<file path="config.mk">
export PLATFORM = asap7
export DESIGN_NAME = rf_write_arbiter_flat
export DESIGN_NICKNAME = d
export VERILOG_FILES = /design/src/rtl/rf_write_arbiter_if.sv /design/src/rtl/rf_write_arbiter.sv /design/src/flat_wrapper.sv
export SDC_FILE = /design/constraint.sdc
export NUM_CORES = 1
export LEC_CHECK = 0
export BUFFER_PORTS_ARGS = -buffer_cell BUFx2_ASAP7_75t_R
export CORE_MARGIN = 2
export CORE_UTILIZATION = 35
export CORNER = WC
export CTS_CLUSTER_DIAMETER = 40
export DETAILED_ROUTE_END_ITERATION = 12
export GPL_TIMING_DRIVEN = 0
export PLACE_DENSITY_LB_ADDON = 0.12
export SETUP_SLACK_MARGIN = 10.0
export SYNTH_ARGS = -nofsm -noshare
export SYNTH_HDL_FRONTEND = slang
export SYNTH_SLANG_ARGS = --single-unit
</file>
<file path="constraint.sdc">
# times in ps, capacitances in fF
create_clock -name Clk -period 705 [get_ports Clk]
set_clock_uncertainty 15 [all_clocks]
set_input_delay 70.5 -clock Clk [delete_from_list [all_inputs] [get_ports Clk]]
set_output_delay 70.5 -clock Clk [all_outputs]
set_load 3 [all_outputs]
</file>
<file path="src/rtl/rf_write_arbiter_if.sv">
// rf_write_arbiter_if
//   Bundles the writeback request, the long-latency valid/ready handshake and
//   the register-file write port of rf_write_arbiter.
//   master : driven by the datapath side (WB stage, long-latency unit),
//            observes lu_ready, stall and the register-file write port.
//   slave  : the arbiter itself.
//   Parameter DATA_W sets the width of all data fields.
interface rf_write_arbiter_if #(
    parameter int DATA_W = 32
);
    logic              wb_valid;
    logic [4:0]        wb_rt;
    logic [4:0]        wb_rd;
    logic [1:0]        wb_regdst;
    logic [DATA_W-1:0] wb_data;
    logic              lu_valid;
    logic              lu_ready;
    logic [4:0]        lu_dst;
    logic [DATA_W-1:0] lu_data;
    logic              stall;
    logic              rf_we;
    logic [4:0]        rf_waddr;
    logic [DATA_W-1:0] rf_wdata;

    modport master (
        output wb_valid, wb_rt, wb_rd, wb_regdst, wb_data,
        output lu_valid, lu_dst, lu_data,
        input  lu_ready, stall, rf_we, rf_waddr, rf_wdata
    );

    modport slave (
        input  wb_valid, wb_rt, wb_rd, wb_regdst, wb_data,
        input  lu_valid, lu_dst, lu_data,
        output lu_ready, stall, rf_we, rf_waddr, rf_wdata
    );
endinterface

</file>
<file path="src/rtl/rf_write_arbiter.sv">
// rf_write_arbiter
//   Shares the single register-file write port between the in-order WB stage
//   and a long-latency unit (mult/div). Long-latency results are buffered in a
//   small FIFO; WB normally wins, but after STARVE_MAX consecutive cycles of the
//   FIFO being passed over, the FIFO head is forced onto the port and the
//   pipeline is stalled for one cycle.
//
//   Ports:
//     Clk      - clock, rising edge
//     Reset_n  - asynchronous active-low reset
//     bus      - rf_write_arbiter_if.slave: WB request (wb_*), long-latency
//                handshake (lu_valid/lu_ready/lu_dst/lu_data), stall, and the
//                registered register-file write port (rf_we/rf_waddr/rf_wdata)
//
//   Parameters: DATA_W, FIFO_DEPTH (power of two, >=2), STARVE_MAX (>=1)
//
//   Build option: define RFWA_ZERO_FILTER_EN to suppress rf_we for granted
//   writes to register 0 (the grant is still consumed).
module rf_write_arbiter #(
    parameter int DATA_W     = 32,
    parameter int FIFO_DEPTH = 2,
    parameter int STARVE_MAX = 4
) (
    input  logic                Clk,
    input  logic                Reset_n,
    rf_write_arbiter_if.slave   bus
);
    localparam int PTR_W = (FIFO_DEPTH > 1) ? $clog2(FIFO_DEPTH) : 1;
    localparam int CNT_W = $clog2(FIFO_DEPTH + 1);
    localparam int ST_W  = $clog2(STARVE_MAX + 1);
    localparam logic [CNT_W-1:0] DEPTH_C  = CNT_W'(FIFO_DEPTH);
    localparam logic [ST_W-1:0]  STARVE_C = ST_W'(STARVE_MAX);

    logic [4:0]        fifo_dst  [FIFO_DEPTH];
    logic [DATA_W-1:0] fifo_data [FIFO_DEPTH];
    logic [PTR_W-1:0]  rd_ptr;
    logic [PTR_W-1:0]  wr_ptr;
    logic [CNT_W-1:0]  count;
    logic [ST_W-1:0]   starve_cnt;

    logic              fifo_ne;
    logic              starve_hit;
    logic              grant_fifo;
    logic              grant_wb;
    logic              push;
    logic              sel_we;
    logic [4:0]        sel_addr;
    logic [DATA_W-1:0] sel_data;

    // 0 -> rt, 1 -> rd, 2/3 -> link register (JAL)
    function automatic logic [4:0] wb_dest(input logic [1:0] regdst,
                                           input logic [4:0] rt,
                                           input logic [4:0] rd);
        case (regdst)
            2'd0:    return rt;
            2'd1:    return rd;
            default: return 5'd31;
        endcase
    endfunction

    assign fifo_ne    = (count != '0);
    assign starve_hit = (starve_cnt == STARVE_C);

    // Ready depends only on registered occupancy: a full FIFO refuses a push
    // even in the cycle it pops, which keeps lu_ready off the grant path.
    assign bus.lu_ready = Reset_n && (count < DEPTH_C);
    assign push         = bus.lu_valid && bus.lu_ready;

    assign grant_fifo = fifo_ne && (!bus.wb_valid || starve_hit);
    assign grant_wb   = !grant_fifo && bus.wb_valid;
    assign bus.stall  = Reset_n && bus.wb_valid && fifo_ne && starve_hit;

    always_comb begin
        sel_addr = wb_dest(bus.wb_regdst, bus.wb_rt, bus.wb_rd);
        sel_data = bus.wb_data;
        if (grant_fifo) begin
            sel_addr = fifo_dst[rd_ptr];
            sel_data = fifo_data[rd_ptr];
        end
`ifdef RFWA_ZERO_FILTER_EN
        sel_we = (grant_fifo || grant_wb) && (sel_addr != 5'd0);
`else
        sel_we = grant_fifo || grant_wb;
`endif
    end

    // FIFO storage: contents are meaningless until count covers them, so no reset.
    always_ff @(posedge Clk) begin
        if (push) begin
            fifo_dst[wr_ptr]  <= bus.lu_dst;
            fifo_data[wr_ptr] <= bus.lu_data;
        end
    end

    // Control state and registered write port
    always_ff @(posedge Clk or negedge Reset_n) begin
        if (!Reset_n) begin
            rd_ptr       <= '0;
            wr_ptr       <= '0;
            count        <= '0;
            starve_cnt   <= '0;
            bus.rf_we    <= 1'b0;
            bus.rf_waddr <= '0;
            bus.rf_wdata <= '0;
        end else begin
            bus.rf_we    <= sel_we;
            bus.rf_waddr <= sel_addr;
            bus.rf_wdata <= sel_data;

            if (push)
                wr_ptr <= wr_ptr + PTR_W'(1);
            if (grant_fifo)
                rd_ptr <= rd_ptr + PTR_W'(1);

            case ({push, grant_fifo})
                2'b10:   count <= count + CNT_W'(1);
                2'b01:   count <= count - CNT_W'(1);
                default: count <= count;
            endcase

            // Counts WB wins while the FIFO waits; any FIFO grant or an empty
            // FIFO means nobody is being starved.
            if (!fifo_ne || grant_fifo)
                starve_cnt <= '0;
            else if (grant_wb && !starve_hit)
                starve_cnt <= starve_cnt + ST_W'(1);
        end
    end
endmodule

</file>
<file path="src/flat_wrapper.sv">
// flat-port wrapper written by rule: the top's interface ports become plain ports
module rf_write_arbiter_flat 
#(
    parameter int DATA_W     = 32,
    parameter int FIFO_DEPTH = 2,
    parameter int STARVE_MAX = 4
)
  (Clk, Reset_n, bus_wb_valid, bus_wb_rt, bus_wb_rd, bus_wb_regdst, bus_wb_data, bus_lu_valid, bus_lu_dst, bus_lu_data, bus_lu_ready, bus_stall, bus_rf_we, bus_rf_waddr, bus_rf_wdata);
  rf_write_arbiter_if #(.DATA_W(DATA_W)) bus_i ();
  input  logic Clk;
  input  logic Reset_n;
  input wire logic [$bits(bus_i.wb_valid)-1:0] bus_wb_valid;
  input wire logic [$bits(bus_i.wb_rt)-1:0] bus_wb_rt;
  input wire logic [$bits(bus_i.wb_rd)-1:0] bus_wb_rd;
  input wire logic [$bits(bus_i.wb_regdst)-1:0] bus_wb_regdst;
  input wire logic [$bits(bus_i.wb_data)-1:0] bus_wb_data;
  input wire logic [$bits(bus_i.lu_valid)-1:0] bus_lu_valid;
  input wire logic [$bits(bus_i.lu_dst)-1:0] bus_lu_dst;
  input wire logic [$bits(bus_i.lu_data)-1:0] bus_lu_data;
  output wire logic [$bits(bus_i.lu_ready)-1:0] bus_lu_ready;
  output wire logic [$bits(bus_i.stall)-1:0] bus_stall;
  output wire logic [$bits(bus_i.rf_we)-1:0] bus_rf_we;
  output wire logic [$bits(bus_i.rf_waddr)-1:0] bus_rf_waddr;
  output wire logic [$bits(bus_i.rf_wdata)-1:0] bus_rf_wdata;
  assign bus_i.wb_valid = bus_wb_valid;
  assign bus_i.wb_rt = bus_wb_rt;
  assign bus_i.wb_rd = bus_wb_rd;
  assign bus_i.wb_regdst = bus_wb_regdst;
  assign bus_i.wb_data = bus_wb_data;
  assign bus_i.lu_valid = bus_lu_valid;
  assign bus_i.lu_dst = bus_lu_dst;
  assign bus_i.lu_data = bus_lu_data;
  assign bus_lu_ready = bus_i.lu_ready;
  assign bus_stall = bus_i.stall;
  assign bus_rf_we = bus_i.rf_we;
  assign bus_rf_waddr = bus_i.rf_waddr;
  assign bus_rf_wdata = bus_i.rf_wdata;
  rf_write_arbiter #(.DATA_W(DATA_W), .FIFO_DEPTH(FIFO_DEPTH), .STARVE_MAX(STARVE_MAX)) u_core (.Clk(Clk), .Reset_n(Reset_n), .bus(bus_i));
endmodule
</file>
== After elaboration in Yosys (flattened, before gate mapping) ==
Memory sizes are Yosys's and may differ from the RTL's.
Cells that the tools add are included.

* Add/subtract/negate cells: 5
* Order comparisons: 1
* Eq/ne operators: 4
* Muxes and demuxes: 8
* Reduce and logical (&&, ||, !) cells: 19

{| class="wikitable"
|+ Operator list
! operator !! count
|-
| 32-bit 2-to-1 mux || 1
|-
| 5-bit case mux with 2 select lines || 1
|-
| 1-bit logical AND || 8
|-
| 3-bit 2-to-1 mux || 2
|-
| 2-bit nonzero test || 3
|-
| 5-bit 2-to-1 mux || 1
|-
| 2-bit by 1-bit equality test with 1-bit output, second input constant || 2
|-
| 1-bit zero test || 4
|-
| 2-bit case mux with 2 select lines || 1
|-
| 3-bit by 1-bit adder with 3-bit output, second input constant || 1
|-
| 3-bit equality test, second input constant || 1
|-
| 1-bit logical OR || 3
|-
| 1-bit adder, second input constant || 2
|-
| 2-bit by 1-bit adder with 2-bit output, second input constant || 1
|-
| 2-bit equality test, second input constant || 1
|-
| 2-bit zero test || 1
|-
| 2-bit less-than comparator, second input constant || 1
|-
| 1-bit 2-to-1 mux || 2
|-
| 2-bit by 1-bit subtractor with 2-bit output, second input constant || 1
|}

* Register bits: 45
* Memory bits (writable): 74
* Output and inout bits: 40
* Word-level logic and storage cells: 46
* Memories kept: 2

{| class="wikitable"
|+ Memories
! memory !! depth !! bits a word !! read ports !! clocked after Yosys merged registers in !! wr ports !! RTL line !! text
|-
| u_core.fifo_data || 2 || 32 || 1 || 0 || 1 || rf_write_arbiter.sv:35 || <nowiki>logic [DATA_W-1:0] fifo_data [FIFO_DEPTH];</nowiki>
|-
| u_core.fifo_dst || 2 || 5 || 1 || 0 || 1 || rf_write_arbiter.sv:34 || <nowiki>logic [4:0] fifo_dst [FIFO_DEPTH];</nowiki>
|}

== Longest topological paths before layout ==
Gate-level depths: netlist of the first run.

* Depth after elaboration: 8
* Depth in mapped cells: 7
* Depth with buffers taken out: 4

== Worst setup path before layout of the first run ==
No wires, ideal clock.

* Path type: register -> register
* Start point: register u_core.starve_cnt[2]
* End point: register, netlist name u_core.bus.rf_wdata[14]
* Library setup time: 34.8 ps
* Arrival time: 312.3 ps
* Required time: 655.2 ps
* Slack: 342.9 ps
* Stages on the path, launching flop included: 7
* Path buffers: 2
* Cell sequence: DFFASRHQNx1 -> INVx1 -> AO31x2 -> BUFx3 -> BUFx3 -> AND3x1 -> AO21x1

* Word-level cells in the longest chain between the ends: 4

{| class="wikitable"
|+ RTL lines
! what !! RTL line !! text
|-
| start: declaration || rf_write_arbiter.sv:39 || <nowiki>logic [ST_W-1:0] starve_cnt;</nowiki>
|-
| start signal: assignment || rf_write_arbiter.sv:126 || <nowiki>starve_cnt <= starve_cnt + ST_W'(1);</nowiki>
|-
| 3-bit equality test || rf_write_arbiter.sv:62 || <nowiki>assign starve_hit = (starve_cnt == STARVE_C);</nowiki>
|-
| 1-bit logical OR || rf_write_arbiter.sv:69 || <nowiki>assign grant_fifo = fifo_ne && (!bus.wb_valid || starve_hit);</nowiki>
|-
| 1-bit logical AND || rf_write_arbiter.sv:69 ||
|-
| 32-bit 2-to-1 mux || rf_write_arbiter.sv:76 || <nowiki>if (grant_fifo) begin</nowiki>
|-
| named net u_core.sel_data[14] || rf_write_arbiter.sv:48 || <nowiki>logic [DATA_W-1:0] sel_data;</nowiki>
|}

The timed path passes the listed nets, and every way through them passes these cells.
A chain may end at the register's enable or synchronous reset.

== Final worst setup path of the first run ==
* Start point: register u_core.count[0]
* End point: output port bus_stall

* Word-level cells in the longest chain between the ends: 3

{| class="wikitable"
|+ RTL lines
! what !! RTL line !! text
|-
| start: declaration || rf_write_arbiter.sv:38 || <nowiki>logic [CNT_W-1:0] count;</nowiki>
|-
| start signal: assignment || rf_write_arbiter.sv:116 || <nowiki>2'b10: count <= count + CNT_W'(1);</nowiki>
|-
| start signal: assignment || rf_write_arbiter.sv:117 || <nowiki>2'b01: count <= count - CNT_W'(1);</nowiki>
|-
| start signal: assignment || rf_write_arbiter.sv:118 || <nowiki>default: count <= count;</nowiki>
|-
| 2-bit nonzero test || rf_write_arbiter.sv:61 || <nowiki>assign fifo_ne = (count != '0);</nowiki>
|-
| 1-bit logical AND (2 in series) || rf_write_arbiter.sv:71 || <nowiki>assign bus.stall = Reset_n && bus.wb_valid && fifo_ne && starve_hit;</nowiki>
|-
| end: declaration || flat_wrapper.sv:21 || <nowiki>output wire logic [$bits(bus_i.stall)-1:0] bus_stall;</nowiki>
|}

No other way between the ends.

==> impl_metrics.csv, run 1 <==
group,metric,value,unit
status,outcome,"finished, final reports clean",
setup_path,timing.critical_path.slowest_cell_delay,116,ps
timing,max_slew.worst_pin.slew,105,ps
clocking,cts.htree.levels,4,
setup_path,worstReg2RegStart,"u_core.starve_cnt[2]$_DFF_PN0_",
timing,grt_setup_unrepaired,"no",
route,remaining_drc_errors,0,
clocking,cts_tree,"built",
clocking,clkTransAtPathRegs,21,ps
placed_design,place_congestion,0.539,
setup_path,startpoint,"u_core.count[0]$_DFFE_PN0P_",
pwr,clock_power_share,20.9,%
route,avgViaCountPerCell,5.94,
synth,syn_avg_cell_area,0.132,um2
timing,timing_max_transition_violations_final,0,
setup_path,crit_path_top_delay_cell,"DFFASRHQNx1_ASAP7_75t_R",
final_layout,layout.nets,997,
timing,min_period_over_period,74.7,%
floorplanning,initial_core_util,35.7,%
timing,final-setup-viol-count,0,
floorplanning,die_height,18.8,um
clocking,clkLatencyLatePin,123,ps
clocking,cts_sinks,119,
pwr,vdd_drop_max,2260,uV
clocking,clockRootBuffer,"BUFx4_ASAP7_75t_R",
hold_path,hold_path_class,"input port to asynchronous set/reset pin",
final_layout,layout-drive-gt1-share,41.6,%
synth,synth_sequential_area_ratio,50.5,%
grt,grt_max_degree,20,
floorplanning,dieArea,353,um2
synth,synthTopCellsByArea,"DFFHQNx1_ASAP7_75t_R (28%), DFFASRHQNx1_ASAP7_75t_R (22%), AO21x1_ASAP7_75t_R (16%)",
pwr,switching_share,32.6,%
synth,netlist-cell-type-count,24,
synth,synth_largest_area_cell,"DFFHQNx1_ASAP7_75t_R",
pwr,power.sequential.fraction,37.8,%
placed_design,placement.setup.worst_slack,206,ps
route,drtPass1Iterations,3,
run,max-cap-violations,0,
pwr,internal-power,575,uW
timing,setup_slack,178,ps
pwr,power.net_switching,279,uW
pwr,power.leakage,1180,nW
floorplanning,io_pins,125,
setup_path,worstRegToRegCells,6,
setup_path,worstPathRequired,620,ps
pwr,power_frac_comb,41.3,%
clocking,clock_tree.buffer_depth,2,
floorplanning,die_w,18.8,um
timing,setup_tns,0,ps
grt,grt_overflow_total,0,
route,wl,2050,um
placed_design,hpwl,1500,um
setup_path,r2r_setup_slack,294,ps
timing,slew_headroom,67.3,%
grt,number_of_global_route_vias_before_repair,6124,
placed_design,io_buffer_count,124,
synth,ys_ff_latch,119,
setup_path,worst_ep_arrival_time,441,ps
route,detail_route.iter0.violations,104,
synth,synthCells,578,
setup_path,critical_path.max_fanout,6,
synth,share_of_yosys_cell_area_claimed_by_the_top_area_cell_type,28.2,%
pwr,power_density,7990,nW/um2
grt,wire_length_of_the_first_global_routing_pass,3080,um
timing,achievable-frequency,1.90,GHz
clocking,tritoncts.num_buffers,17,
floorplanning,placement_rows,54,
floorplanning,core_region_area,214,um2
timing,period_minus_slack,527,ps
final_layout,flow.area_growth_from_synthesis,39.9,%
setup_path,endpoint_kind,"output port",
route,drt-wirelength-per-cell,1.98,um
synth,synthesis.area,76.5,um2
route,dr_total_vias,6134,
synth,synth.yosys.warnings,1,
setup_path,path_class,"flip-flop to output port",
timing,hold_violations,0,
setup_path,setup.worst_path.start_class,"flip-flop",
grt,grtUsageTotal,7.02,%
setup_path,critical_path.cell_chain,"NAND2x1 -> AND3x1 -> AND4x1 -> BUFx2",
route,detail-route-antenna-nets,0,
setup_path,critical_path.reg2reg.endpoint,"u_core.bus.rf_waddr[2]$_DFF_PN0_",
final_layout,antenna_cells_inserted,0,
[power groups by stage]
| stage | clock (mW) | sequential, mW | combinational [mW] |
|---|---|---|---|
| floorplan | 0 | 0.324 | 0.272 |
| global placement | 0 | 0.327 | 0.340 |
| detailed placement | 0 | 0.328 | 0.343 |
| CTS | 0.180 | 0.323 | 0.355 |
| global route | 0.186 | 0.327 | 0.371 |
| finish | 0.179 | 0.323 | 0.353 |
[state kept, by name (all words and copies together) (netlist names)]
signal	cells
u_core.count	2
u_core.bus.rf_we	1
u_core.bus.rf_wdata	32
u_core.wr_ptr	1
u_core.fifo_dst	10
u_core.starve_cnt	3
u_core.bus.rf_waddr	5
u_core.fifo_data	64
u_core.rd_ptr	1
[area by class of cell]
type	instances	area (um2)
plain buffers	40	3.91
clock buffers	26	4.90
clock inverters	6	0.437
fillers	1205	107
inverters	83	3.63
multi-input cells	335	30.3
flip-flops and latches	119	38.6
well taps	108	3.15
tie cells	45	1.97
repair buffers	271	20.1
[repair_timing]
item / in CTS / in global routing
gates resized for setup: 0 / 0
endpoints found under the setup margin: 0 / 0
hold endpoints to repair: 126 / 0
setup buffers: 0 / 0
hold buffers: 145 / 0
[routing by layer]
layer / vias to the layer above / share of wire [%] / global-route usage, % / routed length, um
M7: - / 0 / 0 / 0
M6: 0 / 0 / 0 / 0
M1: 2477 / - / - / -
M2: 3251 / 37 / 14.4 / 766
M4: 111 / 6.2 / 1.88 / 127
M3: 295 / 50 / 14.7 / 1020
M5: 0 / 6.6 / 3.25 / 135
[critical path, delay by kind of cell, from the launching register on]
family	cells	cell delay, ps
AND/OR/NAND/NOR	3	165
flip-flops	1	116
buffers and inverters	1	37
[cells in the final DEF (no fill, tap or decap), drive strengths merged]
cell type / synthesis / routed
INV: 83 / 89
AO21: 144 / 144
NOR2: 73 / 73
DFFASRHQN: 45 / 45
OR2: 9 / 9
AO32: 1 / 1
OAI21: 1 / 1
XNOR2: 4 / 4
OA21: 10 / 10
AND4: 1 / 1
OR3: 1 / 1
BUF: 40 / 337
NAND2: 10 / 10
XOR2: 2 / 2
TIEHI: 1 / 45
AND2: 8 / 8
AO31: 1 / 1
AND3: 70 / 70
DFFHQN: 74 / 74
[kinds of logic (layout without fill, tap and decap cells)]
logic type | Yosys count | count (layout) | synth area share, %
XOR/XNOR | 6 | 6 | 1.26
flip-flops | 119 | 119 | 50.5
other | 1 | 45 | 0.0572
buffers and inverters | 123 | 426 | 9.85
AND/OR/NAND/NOR | 172 | 172 | 19.8
AO/OA/AOI/OAI | 157 | 157 | 18.6
[synth_stat cells]
cell type and number:
AND2x2_ASAP7_75t_R 7, AND3x1_ASAP7_75t_R 70, BUFx3_ASAP7_75t_R 11, TIEHIx1_ASAP7_75t_R 1
DFFASRHQNx1_ASAP7_75t_R 45, AO32x1_ASAP7_75t_R 1, BUFx2_ASAP7_75t_R 24, BUFx12f_ASAP7_75t_R 4
OR3x1_ASAP7_75t_R 1, BUFx6f_ASAP7_75t_R 1, XOR2x2_ASAP7_75t_R 2, NAND2x1_ASAP7_75t_R 10
AO31x2_ASAP7_75t_R 1, INVx1_ASAP7_75t_R 83, AO21x1_ASAP7_75t_R 136, OA21x2_ASAP7_75t_R 10
NOR2x1_ASAP7_75t_R 73, OAI21x1_ASAP7_75t_R 1, AND4x1_ASAP7_75t_R 1, OR2x2_ASAP7_75t_R 9
AND2x4_ASAP7_75t_R 1, XNOR2x2_ASAP7_75t_R 4, DFFHQNx1_ASAP7_75t_R 74, AO21x2_ASAP7_75t_R 8
[how the worst max path moves through the flow]
stage | cells after the start | slack (ps) | end
CTS | 4 | 174 | bus_stall
finish | 4 | 178 | bus_stall
global placement | 7 | 162 | u_core.fifo_data[1][18]$_DFFE_PP_
floorplan | 6 | 343 | u_core.bus.rf_wdata[14]$_DFF_PN0_
global route | 4 | 160 | bus_stall
detailed placement | 8 | 206 | u_core.fifo_data[0][29]$_DFFE_PP_
[through the flow]
step                util, %  hold WS, ps  power, mW  area [um2]  cells
floorplan                 -         27.3      0.596        78.4    622
global placement       42.3         81.3      0.667        90.6    854
detailed placement     42.5         78.7      0.671        91.1    856
CTS                    50.0         5.50      0.858         107   1033
global route           50.0         3.12      0.884         107   1033
finish                 50.0         5.46      0.854         107   1033
Power figures use the tool's default switching activity.
==> run 2, diff against run 1 <==
==> constraint.sdc (replaced) <==
# times in ps, capacitances in fF
create_clock -name Clk -period 508 [get_ports Clk]
set_clock_uncertainty 15 [all_clocks]
set_input_delay 50.8 -clock Clk [delete_from_list [all_inputs] [get_ports Clk]]
set_output_delay 50.8 -clock Clk [all_outputs]
set_load 3 [all_outputs]
==> impl_metrics.csv, run 2 (synthesis results as in run 1) <==
group,metric,value,unit
status,outcome,"finished, final reports clean",
final_layout,layout-drive-gt1-share,46.1,%
route,drtPass1Iterations,4,
clocking,tritoncts.num_buffers,17,
timing,setup_slack,28.9,ps
setup_path,crit_path_top_delay_cell,"DFFASRHQNx1_ASAP7_75t_R",
placed_design,hpwl,1500,um
placed_design,placement.setup.worst_slack,29.0,ps
setup_path,worst_ep_arrival_time,413,ps
final_layout,area_taken_by_multi_input_logic_gates,30.3,um2
final_layout,register_area,38.6,um2
setup_path,worstPathRequired,442,ps
setup_path,path_class,"flip-flop to output port",
grt,grtUsageTotal,7.19,%
grt,number_of_global_route_vias_before_repair,6307,
timing,worst_case_hold_slack,6.16,ps
timing,hold_violations,0,
final_layout,nFillCells,1196,
clocking,clockRootBuffer,"BUFx4_ASAP7_75t_R",
placed_design,placement.cell_area,91.1,um2
final_layout,largest_reg_flops,64,
floorplanning,placement_rows,54,
floorplanning,dieArea,353,um2
floorplanning,initial_core_util,35.7,%
setup_path,critical_path.max_fanout,6,
clocking,clkLatencyLatePin,123,ps
final_layout,layout.nets,1072,
pwr,power.leakage,1260,nW
timing,period_minus_slack,479,ps
timing,min_period_over_period,94.3,%
timing,timing_max_transition_violations_final,0,
floorplanning,die_height,18.8,um
floorplanning,core_region_area,214,um2
run,max-cap-violations,0,
clocking,cts.htree.levels,4,
route,dr_total_vias,6450,
timing,slew_headroom,67.7,%
setup_path,critical_path.n_buffers_inverters,1,
route,detail_route.iter0.violations,97,
final_layout,layout.cells.most_common_list,"BUFx2_ASAP7_75t_R (370), AO21x1_ASAP7_75t_R (136), INVx1_ASAP7_75t_R (83), DFFHQNx1_ASAP7_75t_R (74), NOR2x1_ASAP7_75t_R (73)",
final_layout,final_common_cell,"BUFx2_ASAP7_75t_R",
final_layout,flow.area_growth_from_synthesis,47.1,%
placed_design,place_congestion,0.539,
hold_path,hold_path_class,"input port to flip-flop",
timing,achievable-frequency,2.09,GHz
setup_path,endpoint_kind,"output port",
route,wl,2100,um
setup_path,timing.critical_path.slowest_cell_delay,110,ps
timing,max_slew.worst_pin.slew,104,ps
grt,grt_max_degree,20,
clocking,clkTransAtPathRegs,21,ps
grt,wire_length_of_the_first_global_routing_pass,3150,um
clocking,cts_tree,"built",
pwr,vdd_drop_max,3170,uV
clocking,clock_tree.buffer_depth,2,
final_layout,largest_register,"u_core.fifo_data",
timing,setup_tns,0,ps
pwr,power_density,11000,nW/um2
setup_path,critical_path.cell_chain,"NAND2x2 -> AND3x1 -> AND4x1 -> BUFx2",
route,remaining_drc_errors,0,
floorplanning,die_w,18.8,um
setup_path,setup.worst_path.start_class,"flip-flop",
final_layout,antenna_cells_inserted,0,
route,detail-route-antenna-nets,0,
grt,grt_overflow_total,0,
timing,final-setup-viol-count,0,
clocking,cts_sinks,119,
timing,grt_setup_unrepaired,"no",
placed_design,io_buffer_count,124,
floorplanning,io_pins,125,
route,drt-wirelength-per-cell,1.90,um
final_layout,top_regs,"u_core.fifo_data: 64 flops, u_core.bus.rf_wdata: 32 flops, u_core.fifo_dst: 10 flops",
final_layout,final_cell_area,113,um2
route,avgViaCountPerCell,5.82,
setup_path,critical-path-top-delay-family,"simple AND/OR/NAND/NOR gates",
-- run 2: cell types whose count changed in the layout (fill, tap and decap cells not counted) --
| cell | change |
|---|---|
| NAND2x1_ASAP7_75t_R | -1 |
| BUFx2_ASAP7_75t_R | +75 |
| NAND2x2_ASAP7_75t_R | +1 |
-- run 2: worst paths after layout --
kind	from	endpoint	slack [ps]	depth (start not counted)
setup reg to reg	u_core.starve_cnt[2]$_DFF_PN0_	u_core.bus.rf_wdata[18]$_DFF_PN0_	73	7
hold reg to reg	u_core.fifo_data[0][21]$_DFFE_PP_	u_core.fifo_data[0][21]$_DFFE_PP_	82	2
max in group asynchronous	Reset_n	u_core.bus.rf_wdata[0]$_DFF_PN0_	403	5
min in group asynchronous	Reset_n	u_core.bus.rf_wdata[13]$_DFF_PN0_	9	5
setup / recovery	u_core.count[1]$_DFFE_PN0P_	bus_stall	29	4
hold / removal	bus_lu_data[27]	u_core.fifo_data[1][27]$_DFFE_PP_	6	4
-- run 2: stage by stage --
step,cells,power [mW],utilization (%)
final,1108,1.24,52.5
after global routing,1108,1.28,52.5
after CTS,1068,1.23,51.2
after detailed placement,856,0.931,42.5
after global placement,854,0.926,42.3
after floorplan,622,0.827,-
-- run 2: per-layer routing --
metal,part of all wire (%),routed length [um],vias to the layer above,track usage (%)
M6,0,0,0,0
M3,51,1070,324,15.3
M5,6.5,137,0,3.43
M4,6.7,140,105,1.95
M7,0,0,-,0
M1,-,-,2627,-
M2,36,759,3394,14.3
-- run 2: what timing repair did --
action                                  in CTS  in global routing
hold buffers                               179                 39
hold endpoints to repair                   152                 34
resized for setup                            1                  0
endpoints found under the setup margin       1                  1
setup buffers                                1                  1
-- run 2: worst register-to-register path, stage by stage, from the launching register on --
cell and delay [ps]:
DFFASRHQNx1_ASAP7_75t_R 110, INVx1_ASAP7_75t_R 33, AO31x2_ASAP7_75t_R 43, BUFx3_ASAP7_75t_R 49
BUFx3_ASAP7_75t_R 56, AND3x1_ASAP7_75t_R 46, AO21x1_ASAP7_75t_R 24, BUFx2_ASAP7_75t_R 25
-- run 2: cell type report --
| cell class | instances | share of cell area, % |
|---|---|---|
| inverter | 83 | 3.23 |
| tie | 45 | 1.75 |
| clock inverter | 6 | 0.389 |
| multi-input combinational | 335 | 27.0 |
| clock buffer | 26 | 4.35 |
| timing repair buffer | 346 | 22.7 |
| buffer | 40 | 3.47 |
| tap | 108 | 2.80 |
| sequential | 119 | 34.3 |
-- run 2: power by group --
part           internal, mW  switching, mW
Clock                 0.158         0.0898
Sequential            0.394         0.0541
Combinational         0.284          0.256
==> run 3, diff against run 2 <==
--- a/config.mk
+++ b/config.mk
@@ -6,7 +6,7 @@
 export NUM_CORES = 1
 export LEC_CHECK = 0
 export BUFFER_PORTS_ARGS = -buffer_cell BUFx2_ASAP7_75t_R
-export CORE_MARGIN = 2
+export CORE_MARGIN = 1.2
 export CORE_UTILIZATION = 35
 export CORNER = WC
 export CTS_CLUSTER_DIAMETER = 40
==> impl_metrics.csv, run 3 (synthesis results as in run 1) <==
group,metric,value,unit
setup_path,worstReg2RegStart,"u_core.starve_cnt[2]$_DFF_PN0_",
timing,min_period_over_period,91.9,%
floorplanning,core_region_area,215,um2
floorplanning,placement_rows,54,
pwr,vdd_drop_max,2800,uV
route,drtPass1Iterations,4,
setup_path,setup.worst_path.start_class,"input port",
timing,grt_setup_unrepaired,"no",
floorplanning,dieArea,295,um2
route,detail_route.iter0.violations,87,
hold_path,hold_path_class,"input port to flip-flop",
clocking,clock_tree.buffer_depth,2,
pwr,power.sequential.fraction,36.6,%
setup_path,worst_ep_arrival_time,547,ps
pwr,switching_share,32.2,%
grt,wire_length_of_the_first_global_routing_pass,3100,um
final_layout,largest_reg_flops,64,
placed_design,dp_cell_count,856,
final_layout,final_common_cell,"BUFx2_ASAP7_75t_R",
setup_path,critical_path.max_fanout,18,
route,detail-route-antenna-nets,0,
setup_path,startpoint,"Reset_n",
timing,max_slew.worst_pin.slew,103,ps
timing,setup_tns,0,ps
timing,slew_headroom,67.8,%
final_layout,layout.cells.most_common_list,"BUFx2_ASAP7_75t_R (375), AO21x1_ASAP7_75t_R (136), INVx1_ASAP7_75t_R (83), DFFHQNx1_ASAP7_75t_R (74), NOR2x1_ASAP7_75t_R (73)",
timing,final-setup-viol-count,0,
setup_path,worstRegToRegCells,7,
pwr,internal-power,830,uW
route,m2Wirelength,805,um
clocking,clockRootBuffer,"BUFx4_ASAP7_75t_R",
route,m3_wirelength,1000,um
setup_path,critical_path.cell_chain,"BUFx2 -> BUFx2 -> BUFx2 -> BUFx3 -> BUFx2 -> BUFx12 -> BUFx12 -> AND3x1 -> BUFx6f -> NAND2x1 -> BUFx2 -> OR2x2 -> OA21x2",
clocking,clkTransAtPathRegs,21,ps
status,outcome,"finished, final reports clean",
floorplanning,initial_core_util,35.6,%
final_layout,antenna_cells_inserted,0,
grt,number_of_global_route_vias_before_repair,6306,
pwr,clock_power_share,19.1,%
placed_design,hpwl,1390,um
placed_design,io_buffer_count,124,
setup_path,timing.critical_path.slowest_cell_delay,74,ps
pwr,power.leakage,1250,nW
floorplanning,die_height,17.2,um
final_layout,finalNonFillerCells,1108,
final_layout,postLayoutCoreUtil,52.2,%
clocking,cts_sinks,119,
clocking,cts_tree,"built",
grt,grt_overflow_total,0,
hold_path,worst_hold_path_stage_count,4,
route,topRoutingLayerUsed,"M5",
clocking,cts.htree.levels,4,
final_layout,layout.nets,1073,
route,drt-wirelength-per-cell,1.81,um
final_layout,largest_register,"u_core.fifo_data",
setup_path,worstPathRequired,587,ps
route,dr_total_vias,6475,
final_layout,final_cell_area,112,um2
timing,achievable-frequency,2.14,GHz
pwr,power_density,10900,nW/um2
pwr,power.net_switching,395,uW
pwr,power_frac_comb,44.3,%
timing,hold_violations,0,
hold_path,holdCritStartpoint,"bus_lu_data[26]",
route,wl,2010,um
grt,grt_max_degree,19,
route,remaining_drc_errors,0,
setup_path,cpMostUsedCell,"BUFx2_ASAP7_75t_R",
setup_path,endpoint_kind,"flip-flop",
final_layout,top_regs,"u_core.fifo_data: 64 flops, u_core.bus.rf_wdata: 32 flops, u_core.fifo_dst: 10 flops",
clocking,tritoncts.num_buffers,17,
floorplanning,io_pins,125,
final_layout,flow.area_growth_from_synthesis,46.7,%
final_layout,layout-drive-gt1-share,46.1,%
route,detailroute.wirelength.m4,113,um
grt,grtUsageTotal,8.29,%
placed_design,placement.cell_area,91.1,um2
clocking,clkLatencyLatePin,122,ps
placed_design,place_congestion,0.534,
timing,period_minus_slack,467,ps
setup_path,path_class,"input port to flip-flop",
timing,worst_case_hold_slack,4.32,ps
route,avgViaCountPerCell,5.84,
setup_path,crit_path_top_delay_cell,"BUFx2_ASAP7_75t_R",
timing,timing_max_transition_violations_final,0,
floorplanning,die_w,17.2,um
run,max-cap-violations,0,
[run 3: power groups by stage]
stage	sequential (mW)	combinational, mW	clock (mW)
after global routing	0.455	0.571	0.244
after detailed placement	0.455	0.474	0
after floorplan	0.449	0.378	0
after global placement	0.454	0.470	0
final	0.449	0.543	0.234
after CTS	0.450	0.532	0.236
[run 3: final timing paths]
check,slack [ps],to
max in group asynchronous,367,u_core.starve_cnt[2]$_DFF_PN0_
worst max register to register,66,u_core.bus.rf_wdata[27]$_DFF_PN0_
min in group asynchronous,25,u_core.bus.rf_wdata[4]$_DFF_PN0_
worst max-delay path,41,u_core.fifo_data[0][29]$_DFFE_PP_
worst min register to register,83,u_core.fifo_data[0][10]$_DFFE_PP_
worst min-delay path,4,u_core.fifo_data[1][26]$_DFFE_PP_
[run 3: metal layers]
layer	vias up	GRT usage (%)
M2	3456	17.8
M3	290	17.1
M5	0	2.98
M1	2628	-
M4	101	2.52
M7	-	0
M6	0	0
[run 3: what timing repair did]
action | in CTS | in global routing
endpoints found under the setup margin | 1 | 1
gates resized for setup | 1 | 0
pin swaps | 0 | 1
endpoints found under the hold margin | 145 | 35
hold buffers | 179 | 39
setup buffers | 0 | 3
[run 3: worst max-delay path: cells and delay by family]
kind	cells	cell delay [ps]
buffers and inverters	9	331
AO/OA/AOI/OAI	1	30
AND/OR/NAND/NOR	3	120
[run 3: area by class of cell]
type                    instances  area [um2]
plain buffers                  40        3.91
clock buffers                  30        4.90
clock inverters                 1      0.0729
fillers                      1232         103
inverters                      83        3.63
multi-input cells             335        30.3
flip-flops and latches        119        38.6
well taps                     108        3.15
tie cells                      45        1.97
repair buffers                347        25.6
[run 3: stage by stage]
step / setup slack [ps] / power (mW)
2_1_floorplan: 146 / 0.827
5_1_grt: 25.2 / 1.27
3_5_place_dp: -1.64 / 0.929
3_3_place_gp: -23.2 / 0.924
6_report: 40.9 / 1.23
4_1_cts: 11.2 / 1.22
